File: src/rtl/pipeline_hazard_controller.sv
// pipeline_hazard_controller
// Central stall/flush sequencer for the five-stage pipeline. It merges load-use
// hazards, multi-cycle data-memory accesses, taken branches resolved in EX and
// external interrupts into one set of write enables, flushes and holds.
// A single FSM (RUN, MEM_WAIT, INT_DRAIN, INT_ACK) arbitrates by priority.
// Optional feature macro: STALL_STATS_EN adds saturating stall/flush counters.
module pipeline_hazard_controller #(
    parameter int MEM_LAT   = 1,
    parameter int DRAIN_CYC = 3,
    parameter int CNT_W     = 16
) (
    input  logic             clk_i,
    input  logic             rst_i,
    input  logic             load_use_hit_i,
    input  logic             mem_req_i,
    input  logic             mem_two_word_i,
    input  logic             branch_taken_i,
    input  logic             int_req_i,
    output logic             pc_write_o,
    output logic             if_id_write_o,
    output logic             if_id_flush_o,
    output logic             id_ex_bubble_o,
    output logic             ex_mem_hold_o,
    output logic             int_ack_o,
    output logic [2:0]       ctl_state_o
`ifdef STALL_STATS_EN
    ,
    output logic [CNT_W-1:0] stall_cycles_o,
    output logic [CNT_W-1:0] flush_count_o
`endif
);

    typedef enum logic [1:0] {
        RUN       = 2'd0,
        MEM_WAIT  = 2'd1,
        INT_DRAIN = 2'd2,
        INT_ACK   = 2'd3
    } state_e;

    localparam logic [4:0] LAT_P1     = 5'(MEM_LAT + 1);
    localparam logic [3:0] DRAIN_INIT = 4'(DRAIN_CYC - 1);

    state_e     state_q, state_d;
    logic [4:0] wait_cnt_q, wait_cnt_d;
    logic [3:0] drain_cnt_q, drain_cnt_d;
    logic       mem_served_q, mem_served_d;
    logic       ret_int_q, ret_int_d;

    logic [4:0] lat_words;
    logic [4:0] hold_n;
    logic       new_mem;
    logic       mem_go;
    logic       flush_evt;

    // Total hold cycles for the access in MEM and whether a fresh hold must start
    always_comb begin
        lat_words = mem_two_word_i ? {LAT_P1[3:0], 1'b0} : LAT_P1;
        hold_n    = lat_words - 5'd1;
        new_mem   = mem_req_i & ~mem_served_q;
        mem_go    = new_mem & (hold_n != 5'd0);
    end

    // State and counter registers; reset abandons any wait or drain in progress
    always_ff @(posedge clk_i) begin
        if (rst_i) begin
            state_q      <= RUN;
            wait_cnt_q   <= 5'd0;
            drain_cnt_q  <= 4'd0;
            mem_served_q <= 1'b0;
            ret_int_q    <= 1'b0;
        end else begin
            state_q      <= state_d;
            wait_cnt_q   <= wait_cnt_d;
            drain_cnt_q  <= drain_cnt_d;
            mem_served_q <= mem_served_d;
            ret_int_q    <= ret_int_d;
        end
    end

    // Next-state logic: priority arbitration in RUN, countdowns in the wait states
    always_comb begin
        state_d      = state_q;
        wait_cnt_d   = wait_cnt_q;
        drain_cnt_d  = drain_cnt_q;
        mem_served_d = 1'b0;
        ret_int_d    = ret_int_q;
        case (state_q)
            RUN: begin
                if (mem_go) begin
                    ret_int_d = 1'b0;
                    if (hold_n == 5'd1) begin
                        mem_served_d = 1'b1;
                    end else begin
                        state_d    = MEM_WAIT;
                        wait_cnt_d = hold_n - 5'd1;
                    end
                end else if (branch_taken_i || load_use_hit_i) begin
                    state_d = RUN;
                end else if (int_req_i) begin
                    if (DRAIN_CYC <= 1) begin
                        state_d = INT_ACK;
                    end else begin
                        state_d     = INT_DRAIN;
                        drain_cnt_d = DRAIN_INIT;
                    end
                end
            end
            MEM_WAIT: begin
                wait_cnt_d = wait_cnt_q - 5'd1;
                if (wait_cnt_q <= 5'd1) begin
                    mem_served_d = 1'b1;
                    wait_cnt_d   = 5'd0;
                    state_d      = ret_int_q ? INT_DRAIN : RUN;
                    ret_int_d    = 1'b0;
                end
            end
            INT_DRAIN: begin
                if (mem_go) begin
                    ret_int_d = 1'b1;
                    if (hold_n == 5'd1) begin
                        mem_served_d = 1'b1;
                    end else begin
                        state_d    = MEM_WAIT;
                        wait_cnt_d = hold_n - 5'd1;
                    end
                end else begin
                    drain_cnt_d = drain_cnt_q - 4'd1;
                    if (drain_cnt_q <= 4'd1) begin
                        drain_cnt_d = 4'd0;
                        state_d     = INT_ACK;
                    end
                end
            end
            INT_ACK: begin
                ret_int_d = 1'b0;
                state_d   = RUN;
            end
            default: begin
                state_d = RUN;
            end
        endcase
    end

    // Pipeline control outputs decoded from current state and this cycle's hazards
    always_comb begin
        pc_write_o     = 1'b1;
        if_id_write_o  = 1'b1;
        if_id_flush_o  = 1'b0;
        id_ex_bubble_o = 1'b0;
        ex_mem_hold_o  = 1'b0;
        int_ack_o      = 1'b0;
        flush_evt      = 1'b0;
        if (rst_i) begin
            pc_write_o     = 1'b0;
            if_id_write_o  = 1'b0;
            if_id_flush_o  = 1'b1;
            id_ex_bubble_o = 1'b1;
        end else begin
            case (state_q)
                RUN: begin
                    if (mem_go) begin
                        pc_write_o    = 1'b0;
                        if_id_write_o = 1'b0;
                        ex_mem_hold_o = 1'b1;
                    end else if (branch_taken_i) begin
                        if_id_flush_o  = 1'b1;
                        id_ex_bubble_o = 1'b1;
                        flush_evt      = 1'b1;
                    end else if (load_use_hit_i) begin
                        pc_write_o     = 1'b0;
                        if_id_write_o  = 1'b0;
                        id_ex_bubble_o = 1'b1;
                    end else if (int_req_i) begin
                        if_id_flush_o = 1'b1;
                        pc_write_o    = 1'b0;
                    end
                end
                MEM_WAIT: begin
                    pc_write_o    = 1'b0;
                    if_id_write_o = 1'b0;
                    ex_mem_hold_o = 1'b1;
                end
                INT_DRAIN: begin
                    if_id_flush_o = 1'b1;
                    pc_write_o    = 1'b0;
                    if (mem_go) begin
                        if_id_write_o = 1'b0;
                        ex_mem_hold_o = 1'b1;
                    end else if (branch_taken_i) begin
                        id_ex_bubble_o = 1'b1;
                        pc_write_o     = 1'b1;
                        flush_evt      = 1'b1;
                    end
                end
                INT_ACK: begin
                    int_ack_o     = 1'b1;
                    pc_write_o    = 1'b1;
                    if_id_flush_o = 1'b1;
                end
                default: begin
                    pc_write_o = 1'b1;
                end
            endcase
        end
    end

    assign ctl_state_o = {1'b0, state_q};

`ifdef STALL_STATS_EN
    logic [CNT_W-1:0] stall_cycles_q;
    logic [CNT_W-1:0] flush_count_q;

    // Saturating counters of PC-stall cycles and branch flushes
    always_ff @(posedge clk_i) begin
        if (rst_i) begin
            stall_cycles_q <= '0;
            flush_count_q  <= '0;
        end else begin
            if (!pc_write_o && (stall_cycles_q != {CNT_W{1'b1}})) begin
                stall_cycles_q <= stall_cycles_q + 1'b1;
            end
            if (flush_evt && (flush_count_q != {CNT_W{1'b1}})) begin
                flush_count_q <= flush_count_q + 1'b1;
            end
        end
    end

    assign stall_cycles_o = stall_cycles_q;
    assign flush_count_o  = flush_count_q;
`endif

endmodule

File: config.mk
export PLATFORM = asap7
export DESIGN_NAME = pipeline_hazard_controller
export DESIGN_NICKNAME = d
export VERILOG_FILES = /design/src/rtl/pipeline_hazard_controller.sv
export SDC_FILE = /design/constraint.sdc
export NUM_CORES = 1
export LEC_CHECK = 0
export ABC_AREA = 1
export BUFFER_PORTS_ARGS = -buffer_cell BUFx2_ASAP7_75t_R
export CAP_MARGIN = 30
export CORE_MARGIN = 1.2
export CORE_UTILIZATION = 30
export CORNER = BC
export CTS_BUF_LIST = BUFx2_ASAP7_75t_R BUFx4_ASAP7_75t_R BUFx8_ASAP7_75t_R
export CTS_CLUSTER_SIZE = 25
export DETAILED_ROUTE_END_ITERATION = 6
export GPL_TIMING_DRIVEN = 1
export MAX_ROUTING_LAYER = M5
export SKIP_CTS_REPAIR_TIMING = 1
export SLEW_MARGIN = 30
export SYNTH_ARGS = -nofsm -noshare
export SYNTH_HDL_FRONTEND = slang
export SYNTH_SLANG_ARGS = --single-unit
File: constraint.sdc
# times in ps, capacitances in fF
create_clock -name clk_i -period 240 [get_ports clk_i]
set_clock_uncertainty 5 [all_clocks]
set_input_delay 24 -clock clk_i [delete_from_list [all_inputs] [get_ports clk_i]]
set_output_delay 24 -clock clk_i [all_outputs]
set_load 0.5 [all_outputs]
Word level (Yosys, flattened, before mapping)
Index checks and enable logic that the tools add are counted.
{"block": "totals", "regBits": 13, "latch_bits": 0, "mem_bits_rw": 0, "romBits": 0, "input_bits": 7, "out_inout_bits": 9, "n_memories": 0}
{"block": "classes", "addsub": 4, "n_mul": 0, "n_div": 0, "order_cmp": 2, "eq_ne": 15, "shift": 0, "muxes": 58, "bitwise": 3, "n_reduce_logical": 11}
{"cell": "two-way mux 1 bit", "n": 31}
{"cell": "two-way mux 4 bit", "n": 5}
{"cell": "two-way mux 2 bit", "n": 8}
{"cell": "!= test 2 bit (second input constant)", "n": 8}
{"cell": "two-way mux 5 bit", "n": 3}
{"cell": "one-hot mux 5 bit (2 select lines)", "n": 1}
{"cell": "AND reduction 3 bit", "n": 3}
{"cell": "one-hot mux 1 bit (2 select lines)", "n": 4}
{"cell": "one-hot mux 1 bit (4 select lines)", "n": 2}
{"cell": "one-hot mux 2 bit (4 select lines)", "n": 1}
{"cell": "one-hot mux 4 bit (2 select lines)", "n": 1}
{"cell": "== test 5 x 1 -> 1 bit (second input constant)", "n": 1}
{"cell": "<= comparator 5 x 1 -> 1 bit (second input constant)", "n": 1}
{"cell": "AND reduction 5 bit", "n": 1}
{"cell": "nonzero test 5 bit", "n": 1}
{"cell": "subtractor 4 x 2 -> 5 bit (second input constant)", "n": 1}
{"cell": "subtractor 5 x 1 -> 5 bit (second input constant)", "n": 1}
{"cell": "== test 2 bit (second input constant)", "n": 2}
{"cell": "<= comparator 4 x 1 -> 1 bit (second input constant)", "n": 1}
{"cell": "!= test 4 bit (second input constant)", "n": 1}
{"cell": "nonzero test 2 bit", "n": 2}
{"cell": "OR reduction 2 bit", "n": 2}
{"cell": "subtractor 3 x 1 -> 4 bit (second input constant)", "n": 1}
{"cell": "subtractor 4 x 1 -> 4 bit (second input constant)", "n": 1}
{"cell": "9 further kinds", "n": 10}

Longest topological paths before layout
Gate-level depths: netlist of run 1.
{"block": "depth", "ltp_word": 7, "ltp_mapped": 7}

Least setup slack after synthesis of run 1
No wires, ideal clock.
{"block": "synth_timing", "path_type": "flip-flop to output port", "from": "register state_q[0]", "to": "output pc_write_o", "t_arrival_ps": 128.5, "slack_ps": 82.5, "stages_incl_launch_ff": 7, "path_buffers": 1, "path_cell_list": "DFFHQNx1 > BUFx12f > INVx8 > NOR2x1 > AND3x1 > AO21x1 > OA21x2"}
{"block": "synth_via", "elab_chain_len": 3, "elab_cells_between_ends": 6, "classes_between": "eq/ne (3); mux (2); reduce/logical (1)"}
{"element": "from (decl)", "line_no": "43", "rtl": "state_e state_q, state_d;"}
{"element": "from (signal assigned)", "line_no": "72", "rtl": "state_q <= state_d;"}
{"element": "== test 2 bit, or another cell as far along", "line_no": "159", "rtl": "case (state_q)"}
{"element": "one-hot mux 1 bit (4 select lines) *", "line_no": "159"}
{"element": "two-way mux 1 bit *", "line_no": "153", "rtl": "if (rst_i) begin"}
{"element": "to (decl)", "line_no": "19", "rtl": "output logic pc_write_o,"}
Every way passes the cells marked *; elsewhere a longest branch is shown, timed or not.

Worst setup path in the final report of run 1
{"block": "layout_timing", "from": "register state_q[1]", "to": "output pc_write_o"}
Same word-level chain as after synthesis.

==> impl_metrics.tcl, run 1 <==
set metrics [dict create \
    synth_warnings 1 \
    cts.path.max_buffers 2 \
    critPathLaunch "state_q[1]$_SDFFE_PP0P_" \
    drtAntennaViolNets 0 \
    worstPathArrival_ps 195 \
    worstSetupPathType "flip-flop to primary output" \
    ys_seq_elements 13 \
    num-fill-cells 256 \
    fmax_ghz 4.462 \
    clock_latency_ps 32 \
    syn_area_per_cell_sq_um 0.1193 \
    cp-endpoint "pc_write_o" \
    cts_buffers 3 \
    cp_num_cells 5 \
    place_congestion 0.6058 \
    cts_root_buffer "BUFx2" \
    ios 16 \
    nets 151 \
    die_area_sq_um 90.88 \
    final.setup.tns_ps 0 \
    detail_route.wl_per_cell_microns 1.425 \
    worst_slew_pin_slew_ps 77.89 \
    cp-end-kind "primary output" \
    overflow 0 \
    cp_max_fo 6 \
    seq_area_sq_um 3.791 \
    period_share_pct 93.39 \
    p_total_uw 220.1 \
    grt_max_degree 14 \
    critPathTopFamily "flip-flops" \
    diodes 0 \
    synth_top_area_share_pct 24.83 \
    final_cell_mix "BUFx2 (17), NAND2x1 (15), INVx1 (15), AO21x1 (15), DFFHQNx1 (13)" \
    cts_max_level 1 \
    drc 0 \
    placement_rows 25 \
    outcome "finished clean" \
    final_max_slew_viol_count 0 \
    syn-num-nets 135 \
    required_ps 211 \
    grt_pass1_vias 1005 \
    r2r_start "state_q[1]$_SDFFE_PP0P_" \
    final_common_cell "BUFx2" \
    startpoint_type "flip-flop" \
    wirelength_microns 275 \
    yosys-top-cells-area "DFFHQNx1 (25%), AO21x1 (8.6%), NAND2x1 (8.6%)" \
    portBuffers 14 \
    ff2ff_setup_slack_ps 60 \
    hold_viol_final 0 \
    viasPerCell 5.518 \
    cp_num_buf_inv 1 \
    num_vias 1065 \
    grtUsageTotal_pct 5.094 \
    cts_tree "done" \
    r2r_cells 5 \
    slowest_delay_ps 71 \
    cp_slowest_cell "DFFHQNx1" \
    power_density_nw_per_um2 12540 \
    first_pass_iters 2 \
    slew_headroom_pct 75.66 \
    cts.sinks 13 \
    die_width_microns 9.533 \
    drive_gt1_share_pct 29.37 \
    clkSlewWorstSetupHoldPaths_ps 20 \
    hp-start "rst_i" \
    crit_chain "NOR2x1 > AND3x1 > AO21x1 > OA21x2 > BUFx2" \
    multi_input_area_sq_um 9.856 \
    synthesis.area_sq_um 15.27 \
    grt_first_pass_wirelength_microns 450 \
    chipHeight_microns 9.533 \
    fin_crit_ps 224.1 \
    synth_cell_types 25 \
    setup_viol 0 \
    hold_path.class "input pin to flip-flop" \
    vdd.ir_drop.worst_uv 2124 \
    yosysTopAreaCell "DFFHQNx1" \
    dp_hpwl_microns 226.4 \
    yosysSeqAreaShare_pct 24.83 \
    r2r-end "drain_cnt_q[0]$_SDFFE_PP0P_" \
    core_area_sq_um 47.75 \
    rsz0062_at_grt "false" \
    drt-initial-drc-count 1 \
    floorplan.initialDensity_pct 31.97 \
    power.leakage_uw 0.01030 \
    maxCapViolCount 0 \
    syn_inst 128 \
    syn_to_final_growth_pct 15.00 \
]
## cell families after synthesis
kind of cell,Yosys count,synth area share [%]
AND/OR/NAND/NOR,46,31.04
AO/OA/AOI/OAI,42,30.37
buffers and inverters,23,10.32
flip-flops,13,24.83
XOR/XNOR,3,3.152
other,1,0.2865
## flip-flops by register name, indices dropped and copies added (netlist names)
name / count
drain_cnt_q: 4
state_q: 2
wait_cnt_q: 5
ret_int_q: 1
mem_served_q: 1
## where the power goes
part	internal [uW]	total [uW]	switching, uW
Clock	18.3	47.6	29.3
Combinational	32.7	77.5	44.8
Sequential	88.1	95.1	6.98
## layer usage
metal,global-route usage [%],up-vias,wire length (microns)
M1,-,443,-
M2,9.080,573,122
M3,7.458,40,127
M4,1.553,9,17
M5,0.9022,0,8
M6,-,0,0
M7,-,-,0
## how the worst min path moves through the flow
| stage | slack, ps | to | cells past startpoint |
|---|---|---|---|
| 2_1_floorplan | 26 | drain_cnt_q[0]$_SDFFE_PP0P_ | 2 |
| 3_3_place_gp | 29 | wait_cnt_q[4]$_SDFFE_PP0P_ | 1 |
| 3_5_place_dp | 30 | wait_cnt_q[4]$_SDFFE_PP0P_ | 1 |
| 4_1_cts | 8 | wait_cnt_q[2]$_SDFFE_PP0P_ | 2 |
| 5_1_grt | 8 | wait_cnt_q[2]$_SDFFE_PP0P_ | 2 |
| 6_report | 9 | ret_int_q$_SDFFE_PP0P_ | 2 |
## cell usage after synthesis, drive strengths merged
library cell / instances
BUF: 4
XOR2: 3
TIELO: 1
NOR2: 13
AND2: 5
NAND3: 4
NAND2: 17
AO21: 16
OR2: 1
OAI21: 10
INV: 19
AND3: 6
AOI21: 9
AOI211: 4
DFFHQN: 13
OA21: 3
## layout make-up
cell class,count,share of cell area (%)
Multi-Input combinational cell,91,56.15
Inverter,19,5.814
Clock inverter,1,0.3322
Timing Repair Buffer,15,6.312
Tie cell,1,0.2492
Tap cell,50,8.306
Clock buffer,3,1.246
Sequential cell,13,21.59
## metrics by stage
stage               hold WS (ps)  utilization, %  cells  area [sq um]  setup slack, ps
floorplan                  25.78               -    128         15.27            82.48
global placement           28.64           36.18    189         17.28            53.03
detailed placement         29.68           36.18    189         17.28            51.25
CTS                        8.409           36.76    193         17.55            14.99
global route               7.908           36.76    193         17.55            8.555
finish                     9.227           36.76    193         17.55            15.88
No activity file was read; power rests on OpenSTA's default activity.
==> inputs of run 2 (changes only) <==
- clock period: 240 -> 239 ps (I/O delays scaled with it)
==> run 2 against run 1 <==
Sequential share of layout area unchanged. Critical path depth unchanged. Worst setup slack got worse by 0.77 ps. First-iteration DRC count increased to 4.0 times the previous value. Worst hold slack got worse by 0.39 ps. Total power increased by 0.59%. Count of clock-buffer cells in the layout unchanged. Critical endpoint unchanged. Highest routed layer unchanged.
==> impl_metrics.tcl, run 2 (same netlist as run 1, synthesis figures left out) <==
set metrics [dict create \
    r2r-end "drain_cnt_q[0]$_SDFFE_PP0P_" \
    fmax_ghz 4.466 \
    cp-end-kind "primary output" \
    hold_path.class "input pin to flip-flop" \
    stdcell_area_sq_um 17.55 \
    maxCapViolCount 0 \
    setup_viol 0 \
    hp-start "rst_i" \
    startpoint_type "flip-flop" \
    crit_chain "NOR2x1 > AND3x1 > AO21x1 > OA21x2 > BUFx2" \
    worstPathArrival_ps 195 \
    viasPerCell 5.383 \
    portBuffers 14 \
    place_area_sq_um 17.28 \
    required_ps 210 \
    final.setup.tns_ps 0 \
    ios 16 \
    cts_root_buffer "BUFx2" \
    hold_viol_final 0 \
    chipHeight_microns 9.533 \
    cts.path.max_buffers 2 \
    grt_pass1_vias 1033 \
    outcome "finished clean" \
    diodes 0 \
    largestRegisters "wait_cnt_q x5, drain_cnt_q x4, state_q x2" \
    clkSlewWorstSetupHoldPaths_ps 20 \
    r2r_start "state_q[1]$_SDFFE_PP0P_" \
    grt_max_degree 14 \
    drt-initial-drc-count 4 \
    critPathLaunch "state_q[1]$_SDFFE_PP0P_" \
    grt_first_pass_wirelength_microns 446 \
    place_congestion 0.6060 \
    wirelength_microns 272 \
    dp_hpwl_microns 225.9 \
    worstSetupPathType "flip-flop to primary output" \
    r2r_cells 5 \
    drc 0 \
    worst_slew_pin_slew_ps 77.53 \
    clock_latency_ps 32 \
    setup_slack_ps 15.10 \
    min_delay_path_depth 2 \
    drtAntennaViolNets 0 \
    num_vias 1039 \
    die_area_sq_um 90.88 \
    core_area_sq_um 47.75 \
    cts.sinks 13 \
    final_common_cell "BUFx2" \
    grtUsageTotal_pct 5.051 \
    final_max_slew_viol_count 0 \
    nets 151 \
    vdd.ir_drop.worst_uv 2236 \
    dp_slack_ps 50.79 \
    slew_headroom_pct 75.77 \
    detail_route.wl_per_cell_microns 1.409 \
    slowest_delay_ps 71 \
    cp_slowest_cell "DFFHQNx1" \
    die_width_microns 9.533 \
    top_register "wait_cnt_q" \
    floorplan.initialDensity_pct 31.97 \
    overflow 0 \
    drive_gt1_share_pct 29.37 \
    final_cell_mix "BUFx2 (17), NAND2x1 (15), INVx1 (15), AO21x1 (15), DFFHQNx1 (13)" \
    first_pass_iters 4 \
    fin_crit_ps 223.9 \
    hold_end "ret_int_q$_SDFFE_PP0P_" \
    largest_reg_flops 5 \
    period_share_pct 93.68 \
    cts_buffers 3 \
    cts_max_level 1 \
    placement_rows 25 \
    rsz0062_at_grt "false" \
    ff2ff_setup_slack_ps 59 \
    cp_max_fo 6 \
    syn_to_final_growth_pct 15.00 \
    cts_tree "done" \
    power.leakage_uw 0.01030 \
    power_density_nw_per_um2 12610 \
]
## run 2: power by group
part	total, uW	switching, uW	internal [uW]	leakage, uW
sequential	95.4	6.96	88.4	0.00213
clock	48.2	29.9	18.3	0.000163
combinational	77.8	45.0	32.8	0.00801
## run 2: final cells by class
type,instances,area [sq um]
inverter,19,1.021
tap,50,1.458
clock buffer,3,0.2187
timing repair buffer,15,1.108
sequential,13,3.791
fill,260,30.20
multi-input combinational,91,9.856
clock inverter,1,0.05832
tie,1,0.04374
## run 2: metrics by stage
step           cells  hold slack (ps)  total power, uW  util (%)
3_5_place_dp     189            29.85            176.8     36.18
6_report         193            8.836            221.4     36.76
5_1_grt          193            7.403            230.2     36.76
3_3_place_gp     189            28.67            176.4     36.18
4_1_cts          193            7.929            223.2     36.76
2_1_floorplan    128            25.68            166.3         -
## run 2: metal layers
metal  track usage [%]  routed length (microns)
M7                   -                        0
M6                   -                        0
M5               1.045                        8
M4               1.644                       22
M3               7.248                      120
M2               8.951                      121
## run 2: worst max-delay path by stage
stage,to,slack (ps),cells after the start
after floorplan,pc_write_o,82,6
after global placement,pc_write_o,52,5
after detailed placement,pc_write_o,51,5
after CTS,pc_write_o,14,5
after global routing,pc_write_o,8,5
final,pc_write_o,15,5
## run 2: critical path, delay by kind of cell, from the launching register on
kind | cells | cell delay [ps]
AO/OA/AOI/OAI | 2 | 33
buffers and inverters | 1 | 13
flip-flops | 1 | 71
AND/OR/NAND/NOR | 2 | 47
==> inputs of run 3 (changes only) <==
- CORE_UTILIZATION: 30 -> 45
- PLACE_DENSITY: default -> 0.66
==> run 3 against run 2 <==
Non-clock buffer count stayed put. Global-route usage rose by 1.5 points. Worst hold slack better by 0.42 ps. Total power increased by 0.78%. Flip-flop and latch count is the same. Cell count decreased by 4.1%. Die area decreased by 26%. Register-to-register slack about the same.
==> impl_metrics.tcl, run 3 (same netlist as run 1, synthesis figures left out) <==
set metrics [dict create \
    drc 0 \
    worstPathArrival_ps 195 \
    period_share_pct 93.55 \
    nets 151 \
    cts_root_buffer "BUFx2" \
    cp_max_fo 6 \
    crit_chain "NOR2x1 > AND3x1 > AO21x1 > OA21x2 > BUFx2" \
    detail_route.wl_per_cell_microns 1.395 \
    fin_crit_ps 223.6 \
    p_total_uw 223.1 \
    largest_reg_flops 5 \
    grt_first_pass_wirelength_microns 442 \
    worstSetupPathType "flip-flop to primary output" \
    chipHeight_microns 8.224 \
    outcome "finished clean" \
    final_max_slew_viol_count 0 \
    fmax_ghz 4.473 \
    portBuffers 14 \
    routedLengthm2_microns 117 \
    cp-end-kind "primary output" \
    dr_wl_m3_microns 117 \
    drtAntennaViolNets 0 \
    viasPerCell 5.568 \
    cts.sinks 13 \
    ios 16 \
    die_width_microns 8.224 \
    power_density_nw_per_um2 12870 \
    worst_slew_pin_slew_ps 77.44 \
    dr_wl_m4_microns 18 \
    largestRegisters "wait_cnt_q x5, drain_cnt_q x4, state_q x2" \
    final_common_cell "BUFx2" \
    grt_pass1_vias 1032 \
    cts_tree "done" \
    clkSlewWorstSetupHoldPaths_ps 19 \
    startpoint_type "flip-flop" \
    cp-endpoint "pc_write_o" \
    overflow 0 \
    hold_path.class "input pin to flip-flop" \
    drt-initial-drc-count 10 \
    setup_viol 0 \
    final.setup.tns_ps 0 \
    required_ps 210 \
    slowest_delay_ps 71 \
    core_area_sq_um 32.76 \
    critPathLaunch "state_q[1]$_SDFFE_PP0P_" \
    grt_max_degree 14 \
    ff2ff_setup_slack_ps 58 \
    num_vias 1030 \
    die_area_sq_um 67.63 \
    syn_to_final_growth_pct 13.56 \
    cts_buffers 3 \
    maxCapViolCount 0 \
    placement_rows 21 \
    dp_hpwl_microns 210 \
    hold_viol_final 0 \
    diodes 0 \
    clock_latency_ps 31 \
    cts.path.max_buffers 2 \
    vdd.ir_drop.worst_uv 5440 \
    r2r_cells 5 \
    first_pass_iters 2 \
    slew_headroom_pct 75.80 \
    r2r_start "state_q[1]$_SDFFE_PP0P_" \
    grtUsageTotal_pct 6.586 \
    power.leakage_uw 0.01032 \
    final_cell_mix "BUFx2 (18), NAND2x1 (15), INVx1 (15), AO21x1 (15), DFFHQNx1 (13)" \
    place_congestion 0.5014 \
    cts_max_level 1 \
    top_layer_used "M5" \
    top_register "wait_cnt_q" \
    floorplan.initialDensity_pct 46.60 \
    drive_gt1_share_pct 29.37 \
    cp_slowest_cell "DFFHQNx1" \
    wirelength_microns 258 \
    r2r-end "drain_cnt_q[0]$_SDFFE_PP0P_" \
    rsz0062_at_grt "false" \
]
[run 3: cell count changes in the layout (fill, tap and decap cells not counted), sizes merged]
cell and delta:
BUF +1, INV -1
[run 3: critical path, delay by kind of cell (launching register included)]
| kind | cells | cell delay (ps) |
|---|---|---|
| AO/OA/AOI/OAI | 2 | 33 |
| flip-flops | 1 | 71 |
| buffers and inverters | 1 | 13 |
| AND/OR/NAND/NOR | 2 | 47 |
[run 3: cell type report]
type / instances / area [sq um]
inverter: 19 / 1.021
tie: 1 / 0.04374
multi-input combinational: 91 / 9.856
tap: 42 / 1.225
timing repair buffer: 15 / 1.108
fill: 185 / 15.43
sequential: 13 / 3.791
clock buffer: 4 / 0.2916
[run 3: worst min-delay path by stage]
stage	cells after the start	startpoint	end	slack, ps
6_report	2	rst_i	state_q[1]$_SDFFE_PP0P_	9
5_1_grt	2	rst_i	ret_int_q$_SDFFE_PP0P_	9
4_1_cts	2	rst_i	ret_int_q$_SDFFE_PP0P_	10
3_5_place_dp	1	wait_cnt_q[4]$_SDFFE_PP0P_	wait_cnt_q[4]$_SDFFE_PP0P_	30
3_3_place_gp	1	wait_cnt_q[4]$_SDFFE_PP0P_	wait_cnt_q[4]$_SDFFE_PP0P_	29
2_1_floorplan	2	rst_i	drain_cnt_q[0]$_SDFFE_PP0P_	26
[run 3: power breakdown]
| group | leakage [uW] | total [uW] | switching [uW] | internal [uW] |
|---|---|---|---|---|
| Combinational | 0.00801 | 77.3 | 44.5 | 32.8 |
| Sequential | 0.00213 | 95.5 | 6.99 | 88.5 |
| Clock | 0.000174 | 50.3 | 28.0 | 22.3 |
| Total | 0.0103 | 223 | 79.5 | 144 |
[run 3: through the flow]
stage          hold slack, ps  instances  cell area (sq um)  setup WS (ps)  utilization [%]
5_1_grt                 9.169        185              17.34          10.11            52.92
3_3_place_gp            28.86        181              17.04          52.35            52.02
3_5_place_dp            29.60        181              17.04          50.92            52.02
4_1_cts                 9.796        185              17.34          14.48            52.92
2_1_floorplan           25.68        128              15.27          81.58                -
6_report                9.252        185              17.34          15.42            52.92
[run 3: layer usage]
| metal | GRT usage (%) | up-vias |
|---|---|---|
| M7 | - | - |
| M6 | - | 0 |
| M5 | 1.771 | 0 |
| M4 | 1.463 | 5 |
| M3 | 9.497 | 37 |
| M2 | 11.95 | 545 |
| M1 | - | 443 |
